`src/rtl/mdio_slave.sv`:
```
// mdio_slave: Clause-22 MDIO target with synchronized MDC/MDIO and a register strobe interface.
module mdio_slave #(
    parameter int PRE_LEN = 32
) (
    input  logic        clk_i,
    input  logic        rstn_i,
    input  logic        mdc_i,
    input  logic        mdio_i,
    output logic        mdio_o,
    output logic        mdio_oe_o,
    input  logic [4:0]  phy_addr_i,
    output logic [4:0]  reg_addr_o,
    output logic [15:0] reg_wdata_o,
    output logic        reg_wr_o,
    output logic        reg_rd_o,
    input  logic [15:0] reg_rdata_i
);
    localparam int CW = $clog2(PRE_LEN + 1);

    typedef enum logic [2:0] {IDLE, ST, OP, PHYAD, REGAD, TA, DATA} state_t;

    state_t        state_q, state_d;
    logic [1:0]    mdc_s_q, mdio_s_q;
    logic          mdc_p_q;
    logic [CW-1:0] pre_q, pre_d;
    logic [3:0]    cnt_q, cnt_d;
    logic          op_q, op_d, rd_q, rd_d, sel_q, sel_d;
    logic [4:0]    adr_q, adr_d;
    logic [15:0]   sh_q, sh_d;
    logic          oe_q, oe_d, dout_q, dout_d, wr_q, wr_d, rdp_q, rdp_d;
    logic [4:0]    raddr_q, raddr_d;
    logic [15:0]   wdata_q, wdata_d;
    logic          re, din, pre_full;

    assign re        = mdc_s_q[1] & ~mdc_p_q;
    assign din       = mdio_s_q[1];
    assign pre_full  = pre_q == CW'(PRE_LEN);
    assign mdio_o      = dout_q;
    assign mdio_oe_o   = oe_q;
    assign reg_wr_o    = wr_q;
    assign reg_rd_o    = rdp_q;
    assign reg_addr_o  = raddr_q;
    assign reg_wdata_o = wdata_q;

    always_ff @(posedge clk_i) begin
        if (!rstn_i) begin
            mdc_s_q  <= '0;
            mdio_s_q <= '0;
            mdc_p_q  <= 1'b0;
            state_q  <= IDLE;
            pre_q    <= '0;
            cnt_q    <= '0;
            op_q     <= 1'b0;
            rd_q     <= 1'b0;
            sel_q    <= 1'b0;
            adr_q    <= '0;
            sh_q     <= '0;
            oe_q     <= 1'b0;
            dout_q   <= 1'b0;
            wr_q     <= 1'b0;
            rdp_q    <= 1'b0;
            raddr_q  <= '0;
            wdata_q  <= '0;
        end else begin
            mdc_s_q  <= {mdc_s_q[0], mdc_i};
            mdio_s_q <= {mdio_s_q[0], mdio_i};
            mdc_p_q  <= mdc_s_q[1];
            state_q  <= state_d;
            pre_q    <= pre_d;
            cnt_q    <= cnt_d;
            op_q     <= op_d;
            rd_q     <= rd_d;
            sel_q    <= sel_d;
            adr_q    <= adr_d;
            sh_q     <= sh_d;
            oe_q     <= oe_d;
            dout_q   <= dout_d;
            wr_q     <= wr_d;
            rdp_q    <= rdp_d;
            raddr_q  <= raddr_d;
            wdata_q  <= wdata_d;
        end
    end

    // Frame sequencing; the preamble count is only nonzero while in IDLE.
    always_comb begin
        state_d = state_q;
        pre_d   = pre_q;
        cnt_d   = cnt_q;
        op_d    = op_q;
        rd_d    = rd_q;
        sel_d   = sel_q;
        adr_d   = adr_q;
        if (re) begin
            case (state_q)
                IDLE: begin
                    pre_d   = din ? (pre_full ? pre_q : pre_q + 1'b1) : '0;
                    state_d = (!din && pre_full) ? ST : IDLE;
                end
                ST: begin
                    state_d = din ? OP : IDLE;
                    cnt_d   = '0;
                end
                OP: begin
                    op_d    = din;
                    cnt_d   = cnt_q[0] ? 4'd0 : cnt_q + 4'd1;
                    rd_d    = cnt_q[0] ? (op_q & ~din) : rd_q;
                    state_d = cnt_q[0] ? ((op_q ^ din) ? PHYAD : IDLE) : OP;
                end
                PHYAD, REGAD: begin
                    adr_d   = {adr_q[3:0], din};
                    cnt_d   = (cnt_q == 4'd4) ? 4'd0 : cnt_q + 4'd1;
                    sel_d   = (state_q == PHYAD && cnt_q == 4'd4) ? ({adr_q[3:0], din} == phy_addr_i) : sel_q;
                    state_d = (cnt_q != 4'd4) ? state_q : (state_q == PHYAD ? REGAD : TA);
                end
                TA: begin
                    cnt_d   = cnt_q[0] ? 4'd0 : cnt_q + 4'd1;
                    state_d = cnt_q[0] ? DATA : TA;
                end
                DATA: begin
                    cnt_d   = cnt_q + 4'd1;
                    state_d = (cnt_q == 4'd15) ? IDLE : DATA;
                end
                default: state_d = IDLE;
            endcase
        end
    end

    // Registered pad drive, strobes and data shifting.
    always_comb begin
        oe_d    = oe_q;
        dout_d  = dout_q;
        wr_d    = 1'b0;
        rdp_d   = 1'b0;
        raddr_d = raddr_q;
        wdata_d = wdata_q;
        sh_d    = rdp_q ? reg_rdata_i : sh_q;
        if (re) begin
            if (state_q == REGAD && cnt_q == 4'd4 && sel_q && rd_q) begin
                rdp_d   = 1'b1;
                raddr_d = {adr_q[3:0], din};
            end
            if (state_q == TA && sel_q && rd_q) begin
                oe_d   = 1'b1;
                dout_d = cnt_q[0] ? sh_q[15] : 1'b0;
                sh_d   = cnt_q[0] ? {sh_q[14:0], 1'b0} : sh_q;
            end
            if (state_q == DATA && rd_q && sel_q) begin
                oe_d   = cnt_q != 4'd15;
                dout_d = (cnt_q != 4'd15) & sh_q[15];
                sh_d   = {sh_q[14:0], 1'b0};
            end
            if (state_q == DATA && !rd_q) begin
                sh_d = {sh_q[14:0], din};
                if (sel_q && cnt_q == 4'd15) begin
                    wr_d    = 1'b1;
                    raddr_d = adr_q;
                    wdata_d = {sh_q[14:0], din};
                end
            end
        end
    end
endmodule

```
`config.mk`:
```
export PLATFORM = ihp-sg13g2
export DESIGN_NAME = mdio_slave
export DESIGN_NICKNAME = d
export VERILOG_FILES = /design/src/rtl/mdio_slave.sv
export SDC_FILE = /design/constraint.sdc
export NUM_CORES = 1
export LEC_CHECK = 0
export BUFFER_PORTS_ARGS = -buffer_cell sg13g2_buf_4
export CAP_MARGIN = 30
export CORE_ASPECT_RATIO = 1.75
export CORE_MARGIN = 22
export CORE_UTILIZATION = 52
export DETAILED_ROUTE_END_ITERATION = 8
export HOLD_SLACK_MARGIN = 0.06
export PLACE_DENSITY = 0.74
export SLEW_MARGIN = 20
export SYNTH_ARGS = -nofsm -noshare
export SYNTH_HDL_FRONTEND = slang
export SYNTH_SLANG_ARGS = --single-unit
export TNS_END_PERCENT = 20
```
`constraint.sdc`:
```
create_clock -name clk_i -period 1.8 [get_ports clk_i]
set_input_delay 0.09 -clock clk_i [delete_from_list [all_inputs] [get_ports clk_i]]
set_output_delay 0.09 -clock clk_i [all_outputs]
set_load 0.01 [all_outputs]
```
==> impl_metrics.py, run 1 <==
metrics = {
    "clock_network": {
        "numCtsBuffers": 17,
        "clkSlewWorstSetupHoldPaths_ns": 0.03,
        "cts_resized": 0,
        "htreeDepth": 4,
        "clockRootBuffer": "buf_8",
        "cts_setup_buffers": 0,
        "clk_latency_ns": 0.30,
        "ctsHoldBuffers": 3,
        "cts_tree": "built",
        "cts_max_path_buffers": 2,
        "clock-sinks": 67,
    },
    "timing": {
        "clock_skew_ns": 0.00618,
        "tightest_slew_ns": 0.433,
        "max_freq_mhz": 644,
        "rsz0062_at_grt": "no",
        "hold_viol_final": 0,
        "setup_viol": 0,
        "slew_violations": 0,
        "drv_fanout": 1,
        "worst_hold_slack_ns": 0.0958,
        "fin_tns_setup_ns": 0,
        "relSlewSlack_pct": 82.7,
        "layout_min_cycle_time_ns": 1.55,
        "period_share_pct": 86.2,
    },
    "synthesis": {
        "yosysWarnings": 1,
        "yosys.area.top_type": "dfrbpq_1",
        "avgSynthCellArea_um2": 17.1,
        "ys.flop_type": "dfrbpq_1",
        "synth_seq_cells": 67,
        "synthDistinctLibCells": 33,
        "netlist.area_leader.share_pct": 47.2,
        "syn_inst": 406,
        "netlist_area_mm2": 0.00696,
        "synth_area_leaders": "dfrbpq_1 (47%), mux2_1 (4.7%), a21oi_1 (4.4%)",
        "yosysSeqAreaShare_pct": 47.2,
    },
    "global_route": {
        "grt_pass1_wl_um": 22000,
        "gr-total-overflow": 0,
        "grt_pass1_vias": 3311,
        "track_usage_pct": 7.67,
        "grt_max_degree": 17,
        "antenna_found_initial": 0,
    },
    "floorplan": {
        "die_area_mm2": 0.0259,
        "pin_count": 50,
        "row_count": 40,
        "die_height_um": 197,
        "start_util_pct": 52.7,
        "taps": 0,
        "die_w_um": 131,
        "coreArea_mm2": 0.0132,
    },
    "routing": {
        "drt_iter0_markers": 324,
        "viasPerCell": 6.05,
        "first_pass_iters": 4,
        "drc": 0,
        "wire_per_inst_um": 24.4,
        "wl_um": 13800,
        "route.vias.total": 3420,
        "antenna_left": 0,
    },
    "power_and_ir_drop": {
        "vdd_drop_max_uv": 6470,
        "leakage_nw": 323,
        "total_power_w": 0.00405,
        "p_per_area_mw_per_mm2": 452,
    },
    "placement": {
        "dp_hpwl_um": 11000,
        "gp_congestion": 0.518,
        "place_inst": 532,
        "port_buffers": 49,
    },
    "final_layout": {
        "multi_input_area_mm2": 0.00319,
        "seq_area_mm2": 0.00328,
        "diodes": 0,
        "utilization_pct": 67.8,
        "area_growth_pct": 28.7,
        "layout-drive-gt1-share_pct": 15.6,
        "final_cell_count_no_fill": 565,
        "nNetsFinal": 579,
        "fillCellCount": 644,
        "final_cell_mix": "dfrbpq_1 (67), tiehi (67), buf_4 (49)",
    },
    "worst_setup_path": {
        "critPathMaxFanout": 7,
        "crit_path_start_kind": "register",
        "required_ns": 1.96,
        "worstPathArrival_ns": 1.72,
        "crit_type": "reg2reg",
        "crit_path_end_kind": "register",
    },
    "run": {
        "max_cap_viol_count": 0,
    },
    "run_status": {
        "violations": "fanout limit",
        "status": "finished, violations left",
    },
    "hold_path": {
        "hold_class": "in2reg",
    },
}
==> logic make-up (layout without fill, tap and decap cells) <==
kind of cell	count (synthesis)	after routing	share of synthesized area, %
AND/OR/NAND/NOR	173	173	26.5
flip-flops	67	67	47.2
multiplexers	18	18	4.69
AO/OA/AOI/OAI	85	85	11.9
other	1	67	0.104
XOR/XNOR	13	13	2.71
buffers and inverters	49	142	6.91
==> report_power, final <==
| group | total [W] | switching, W | internal (W) |
|---|---|---|---|
| clock | 0.00190 | 0.000547 | 0.00135 |
| combinational | 0.000123 | 0.0000720 | 0.0000508 |
| sequential | 0.00203 | 0.00000441 | 0.00202 |
| total | 0.00405 | 0.000624 | 0.00342 |
==> stage by stage <==
stage / setup slack [ns] / instance area, um2
floorplan: 0.636 / 7440
global placement: 0.287 / 8090
detailed placement: 0.256 / 8090
CTS: 0.258 / 8960
global route: 0.108 / 8960
finish: 0.248 / 8960
==> registers in the layout, indices dropped and copies added (netlist names) <==
signal / flops
reg_rd_o: 1
sel_q: 1
mdio_o: 1
state_q: 3
reg_addr_o: 5
rd_q: 1
adr_q: 5
mdio_s_q: 2
reg_wdata_o: 16
sh_q: 16
reg_wr_o: 1
op_q: 1
pre_q: 6
mdc_s_q: 2
mdc_p_q: 1
cnt_q: 4
mdio_oe_o: 1
==> cells in the mapped netlist (11+ instances only) <==
cell / n
a21oi_1: 34
dfrbpq_1: 67
nand4_1: 24
nor3_2: 15
and2_1: 23
buf_2: 11
buf_1: 16
nor3_1: 12
nor2_1: 17
and4_1: 16
inv_1: 11
mux2_1: 18
nand2_1: 15
a22oi_1: 13
nand2b_1: 17
o21ai_1: 31
==> worst max-delay path, cell delays in order, from the launching register on <==
cell and delay [ns]:
dfrbpq_1 0.26, nand3_1 0.26, nor4_1 0.20, a22oi_1 0.23, buf_1 0.14, buf_1 0.13, and4_1 0.12, nor3_2 0.08
==> layout make-up <==
type	instances	area share [%]
clock buffers	17	8.37
clock inverters	13	0.790
inverters	11	0.668
multi-input cells	289	35.6
flip-flops and latches	67	36.6
tie cells	67	5.43
repair buffers	101	12.5
==> path summary, 6_finish.rpt <==
kind              slack, ns          to  cells past startpoint          start
setup / recovery       0.25    sh_q[10]                      7           rd_q
setup reg to reg       0.25    sh_q[10]                      7           rd_q
hold / removal          0.1       sel_q                      4  phy_addr_i[3]
hold reg to reg        0.26  mdc_s_q[1]                      1     mdc_s_q[0]
==> metal layers <==
layer	vias to the layer above	wire (um)	GRT usage, %
Metal1	1765	-	-
Metal2	1516	8240	23.0
Metal3	139	4650	9.11
Metal4	0	870	0.379
Metal5	-	0	0
No activity file was read; power rests on OpenSTA's default activity.
==> run 2, diff against run 1 <==
--- a/config.mk
+++ b/config.mk
@@ -8,10 +8,12 @@
 export BUFFER_PORTS_ARGS = -buffer_cell sg13g2_buf_4
 export CAP_MARGIN = 30
+export CELL_PAD_IN_SITES_DETAIL_PLACEMENT = 0
+export CELL_PAD_IN_SITES_GLOBAL_PLACEMENT = 2
 export CORE_ASPECT_RATIO = 1.75
 export CORE_MARGIN = 22
-export CORE_UTILIZATION = 52
+export CORE_UTILIZATION = 43
 export DETAILED_ROUTE_END_ITERATION = 8
 export HOLD_SLACK_MARGIN = 0.06
-export PLACE_DENSITY = 0.74
+export PLACE_DENSITY_LB_ADDON = 0.1
 export SLEW_MARGIN = 20
 export SYNTH_ARGS = -nofsm -noshare
==> constraint.sdc (replaced) <==
create_clock -name clk_i -period 1.8 [get_ports clk_i]
set_input_delay 0.09 -clock clk_i [delete_from_list [all_inputs] [get_ports clk_i]]
set_output_delay 0.09 -clock clk_i [all_outputs]
set_load 0.02 [all_outputs]
==> run 2 against run 1 <==
The run still ends with fanout limit unresolved. Cell count increased by 1.2%. Via count decreased by 0.18%. Non-clock buffer count increased by 7. Wire length increased by 3.9%. Clock power about the same. Critical endpoint is now reg_wdata_o[5]. Largest power group unchanged.
==> impl_metrics.py, run 2 (synthesized netlist as in run 1, its figures left out) <==
metrics = {
    "run_status": {
        "status": "finished, violations left",
        "violations": "fanout limit",
    },
    "routing": {
        "drt_iter0_markers": 141,
        "route.vias.total": 3414,
        "wl_um": 14300,
        "viasPerCell": 5.97,
        "wl_metal4_um": 316,
        "first_pass_iters": 4,
        "wire_per_inst_um": 25.0,
        "wl_metal2_um": 8710,
        "antenna_left": 0,
        "routed-wl-metal3_um": 5270,
        "drc": 0,
    },
    "placement": {
        "dp_hpwl_um": 11300,
        "gp_congestion": 0.496,
        "port_buffers": 49,
    },
    "clock_network": {
        "clockRootBuffer": "buf_8",
        "cts_tree": "built",
        "clk_latency_ns": 0.31,
        "cts_resized": 0,
        "clock-sinks": 67,
        "cts_max_path_buffers": 2,
        "clkSlewWorstSetupHoldPaths_ns": 0.03,
        "htreeDepth": 4,
        "numCtsBuffers": 17,
    },
    "global_route": {
        "grt_pass1_vias": 3336,
        "antenna_found_initial": 0,
        "grt_pass1_wl_um": 22300,
        "grt_max_degree": 17,
        "track_usage_pct": 6.88,
        "gr-total-overflow": 0,
    },
    "timing": {
        "relSlewSlack_pct": 86.0,
        "drv_fanout": 1,
        "period_share_pct": 79.6,
        "fin_tns_setup_ns": 0,
        "max_freq_mhz": 698,
        "rsz0062_at_grt": "no",
        "clock_skew_ns": 0.0211,
        "layout_min_cycle_time_ns": 1.43,
        "tightest_slew_ns": 0.350,
        "hold_viol_final": 0,
        "setup_viol": 0,
        "slew_violations": 0,
    },
    "hold_path": {
        "hold_class": "in2reg",
    },
    "worst_setup_path": {
        "worstPathArrival_ns": 1.61,
        "crit_path_start_kind": "register",
        "crit_path_end_kind": "register",
        "crit_type": "reg2reg",
        "critPathMaxFanout": 8,
        "required_ns": 1.98,
    },
    "run": {
        "max_cap_viol_count": 0,
    },
    "floorplan": {
        "pin_count": 50,
        "die_w_um": 140,
        "row_count": 44,
        "start_util_pct": 43.6,
        "die_area_mm2": 0.0298,
        "taps": 0,
        "die_height_um": 212,
        "coreArea_mm2": 0.0160,
    },
    "power_and_ir_drop": {
        "total_power_w": 0.00407,
        "p_per_area_mw_per_mm2": 449,
        "vdd_drop_max_uv": 5480,
        "leakage_nw": 485,
    },
    "final_layout": {
        "fillCellCount": 891,
        "layout-drive-gt1-share_pct": 16.3,
        "final_cell_mix": "dfrbpq_1 (67), tiehi (67), buf_4 (50)",
        "nNetsFinal": 586,
        "area_growth_pct": 30.1,
        "diodes": 0,
    },
}
[run 2: cell types whose count changed in the layout (fill, tap and decap cells not counted)]
| cell | change |
|---|---|
| buf_2 | +3 |
| buf_8 | +1 |
| dlygate4sd3_1 | +2 |
| buf_4 | +1 |
[run 2: metal layers]
layer	global-route usage [%]	up-vias
Metal1	-	1785
Metal2	20.4	1565
Metal3	8.54	62
Metal4	0.141	2
Metal5	0	-
[run 2: through the flow]
step                area, um2  hold slack (ns)  std cells  worst slack [ns]  utilization [%]
detailed placement       8150            0.248        537             0.369             51.1
CTS                      9060           0.0813        572             0.349             56.7
floorplan                7440            0.181        472             0.636                -
global placement         8150            0.246        537             0.371             51.1
finish                   9060           0.0991        572             0.367             56.7
global route             9060           0.0638        572             0.165             56.7
[run 2: what timing repair did]
item / 4_1_cts / 5_1_grt
setup buffers: 0 / 0
hold endpoints to repair: 8 / 0
hold buffers: 5 / 0
setup endpoints to repair: 0 / 0
[run 2: report_power, final]
group          total, W  internal [W]  switching, W
Clock           0.00191       0.00135      0.000563
Sequential      0.00203       0.00202    0.00000436
Combinational  0.000126     0.0000537     0.0000725
[run 2: area by class of cell]
class / instances / area [um2] / share of cell area (%)
Sequential cell: 67 / 3280 / 36.2
Multi-Input combinational cell: 289 / 3190 / 35.2
Timing Repair Buffer: 108 / 1220 / 13.4
Clock buffer: 17 / 749 / 8.27
Tie cell: 67 / 486 / 5.37
Clock inverter: 13 / 70.8 / 0.781
Inverter: 11 / 59.9 / 0.661
[run 2: worst max-delay path, cell delays in order (launching register included)]
cell      delay, ns
dfrbpq_1       0.19
nor2b_1        0.19
buf_1          0.22
nand3_1        0.20
buf_1          0.24
mux2_1         0.19
and2_1         0.09
[run 2: path summary, 6_finish.rpt]
kind,from,to,slack [ns],cells past startpoint
setup / recovery,mdc_s_q[1],reg_wdata_o[5],0.37,6
hold / removal,phy_addr_i[3],sel_q,0.1,4
setup reg to reg,mdc_s_q[1],reg_wdata_o[5],0.37,6
hold reg to reg,mdc_s_q[0],mdc_s_q[1],0.27,1
==> run 3, diff against run 2 <==
Settings changed: CORE_UTILIZATION 43 to 36.
Clock period 1.8 ns to 1.24 ns, I/O delays scaled along.
==> run 3 against run 2 <==
The flow still finishes with violations (fanout limit). Sequential power up 45%. Worst hold slack worse by 0.020 ns. Utilization decreased by 6.3 points. First-iteration DRC count up 19%. Cell count rose by 7.5%. Largest cell class unchanged. Largest power group unchanged.
==> impl_metrics.py, run 3 (synthesized netlist as in run 1, its figures left out) <==
metrics = {
    "global_route": {
        "grt_pass1_wl_um": 23700,
        "antenna_found_initial": 0,
        "grt_max_degree": 17,
        "gr-total-overflow": 0,
        "grt_pass1_vias": 3623,
        "track_usage_pct": 6.41,
    },
    "hold_path": {
        "hold_class": "in2reg",
    },
    "power_and_ir_drop": {
        "vdd_drop_max_uv": 6980,
        "p_per_area_mw_per_mm2": 617,
        "leakage_nw": 641,
        "total_power_w": 0.00590,
    },
    "timing": {
        "rsz0062_at_grt": "yes",
        "tightest_slew_ns": 0.209,
        "max_freq_mhz": 843,
        "slew_violations": 0,
        "hold_viol_final": 0,
        "setup_viol": 0,
        "drv_fanout": 1,
        "layout_min_cycle_time_ns": 1.19,
        "worst_hold_slack_ns": 0.0794,
        "clock_skew_ns": 0.00739,
        "period_share_pct": 95.7,
        "relSlewSlack_pct": 91.7,
    },
    "floorplan": {
        "row_count": 48,
        "start_util_pct": 36.7,
        "die_area_mm2": 0.0340,
        "die_height_um": 228,
        "coreArea_mm2": 0.0190,
        "pin_count": 50,
        "die_w_um": 149,
        "taps": 0,
    },
    "routing": {
        "drt_iter0_markers": 168,
        "first_pass_iters": 4,
        "wl_metal4_um": 856,
        "wl_metal2_um": 8640,
        "wl_um": 15200,
        "drc": 0,
        "wire_per_inst_um": 24.7,
        "routed-wl-metal3_um": 5670,
        "antenna_left": 0,
        "route.vias.total": 3468,
        "viasPerCell": 5.64,
    },
    "clock_network": {
        "clockRootBuffer": "buf_8",
        "clk_latency_ns": 0.30,
        "clkSlewWorstSetupHoldPaths_ns": 0.03,
        "cts_tree": "built",
        "numCtsBuffers": 17,
        "htreeDepth": 4,
        "cts_max_path_buffers": 2,
        "clock-sinks": 67,
    },
    "placement": {
        "dp_hpwl_um": 12100,
        "gp_congestion": 0.501,
        "port_buffers": 49,
        "place_inst": 576,
        "place_area_mm2": 0.00856,
    },
    "final_layout": {
        "layout-drive-gt1-share_pct": 22.4,
        "final_cell_count_no_fill": 615,
        "final_cell_mix": "tiehi (67), dfrbpq_1 (63), buf_1 (61)",
        "diodes": 0,
        "area_growth_pct": 37.4,
        "nNetsFinal": 629,
        "final_area_mm2": 0.00957,
        "mostFrequentLayoutCell": "tiehi",
        "utilization_pct": 50.4,
        "fillCellCount": 1150,
    },
    "worst_setup_path": {
        "crit_path_end_kind": "register",
        "crit_type": "reg2reg",
        "required_ns": 1.40,
        "crit_path_start_kind": "register",
        "worstPathArrival_ns": 1.35,
        "critPathMaxFanout": 8,
    },
    "run_status": {
        "violations": "fanout limit",
        "status": "finished, violations left",
    },
    "run": {
        "max_cap_viol_count": 0,
    },
}
## run 3: cell type report
cell class / count / area (um2) / share of cell area [%]
multi-input combinational: 289 / 3230 / 33.8
inverter: 11 / 61.7 / 0.645
clock inverter: 13 / 70.8 / 0.740
tie: 67 / 486 / 5.08
timing repair buffer: 151 / 1680 / 17.5
clock buffer: 17 / 749 / 7.83
sequential: 67 / 3290 / 34.4
## run 3: per-layer routing
layer   vias up  track usage [%]  part of all wire [%]
Metal2     1513             17.7                    57
Metal1     1868                -                     -
Metal5        -                0                  0.18
Metal3       84             8.57                    37
Metal4        3            0.490                   5.6
## run 3: final timing paths
kind / startpoint / endpoint / slack (ns) / depth (start not counted)
max: state_q[0] / sh_q[6] / 0.05 / 7
min: phy_addr_i[3] / sel_q / 0.08 / 4
max reg2reg: state_q[0] / sh_q[6] / 0.05 / 7
min reg2reg: mdio_s_q[0] / mdio_s_q[1] / 0.27 / 1
## run 3: critical path, stage by stage (launching register included)
cell and delay, ns:
dfrbpq_2 0.20, nand2b_2 0.13, buf_1 0.08, nor4_2 0.20, buf_4 0.18, o21ai_1 0.07, and4_1 0.10, nor3_2 0.08
## run 3: what timing repair did
item | CTS | global route
cloned | 0 | 0
setup endpoints to repair | 22 | 44
pin swaps | 2 | 14
hold buffers | 4 | 0
endpoints found under the hold margin | 10 | 0
setup buffers | 1 | 4
gates resized for setup | 8 | 15
## run 3: power breakdown
part | switching (W) | total (W) | internal, W
Combinational | 0.000108 | 0.000195 | 0.0000873
Sequential | 0.00000722 | 0.00295 | 0.00294
Clock | 0.000798 | 0.00276 | 0.00196
## run 3: metrics by stage
stage	setup slack [ns]	TNS, ns
final	0.0536	0
after global routing	-0.0167	-0.0642
after CTS	0.00445	0
after detailed placement	-0.0767	-0.428
after global placement	-0.0721	-0.150
after floorplan	0.0755	0
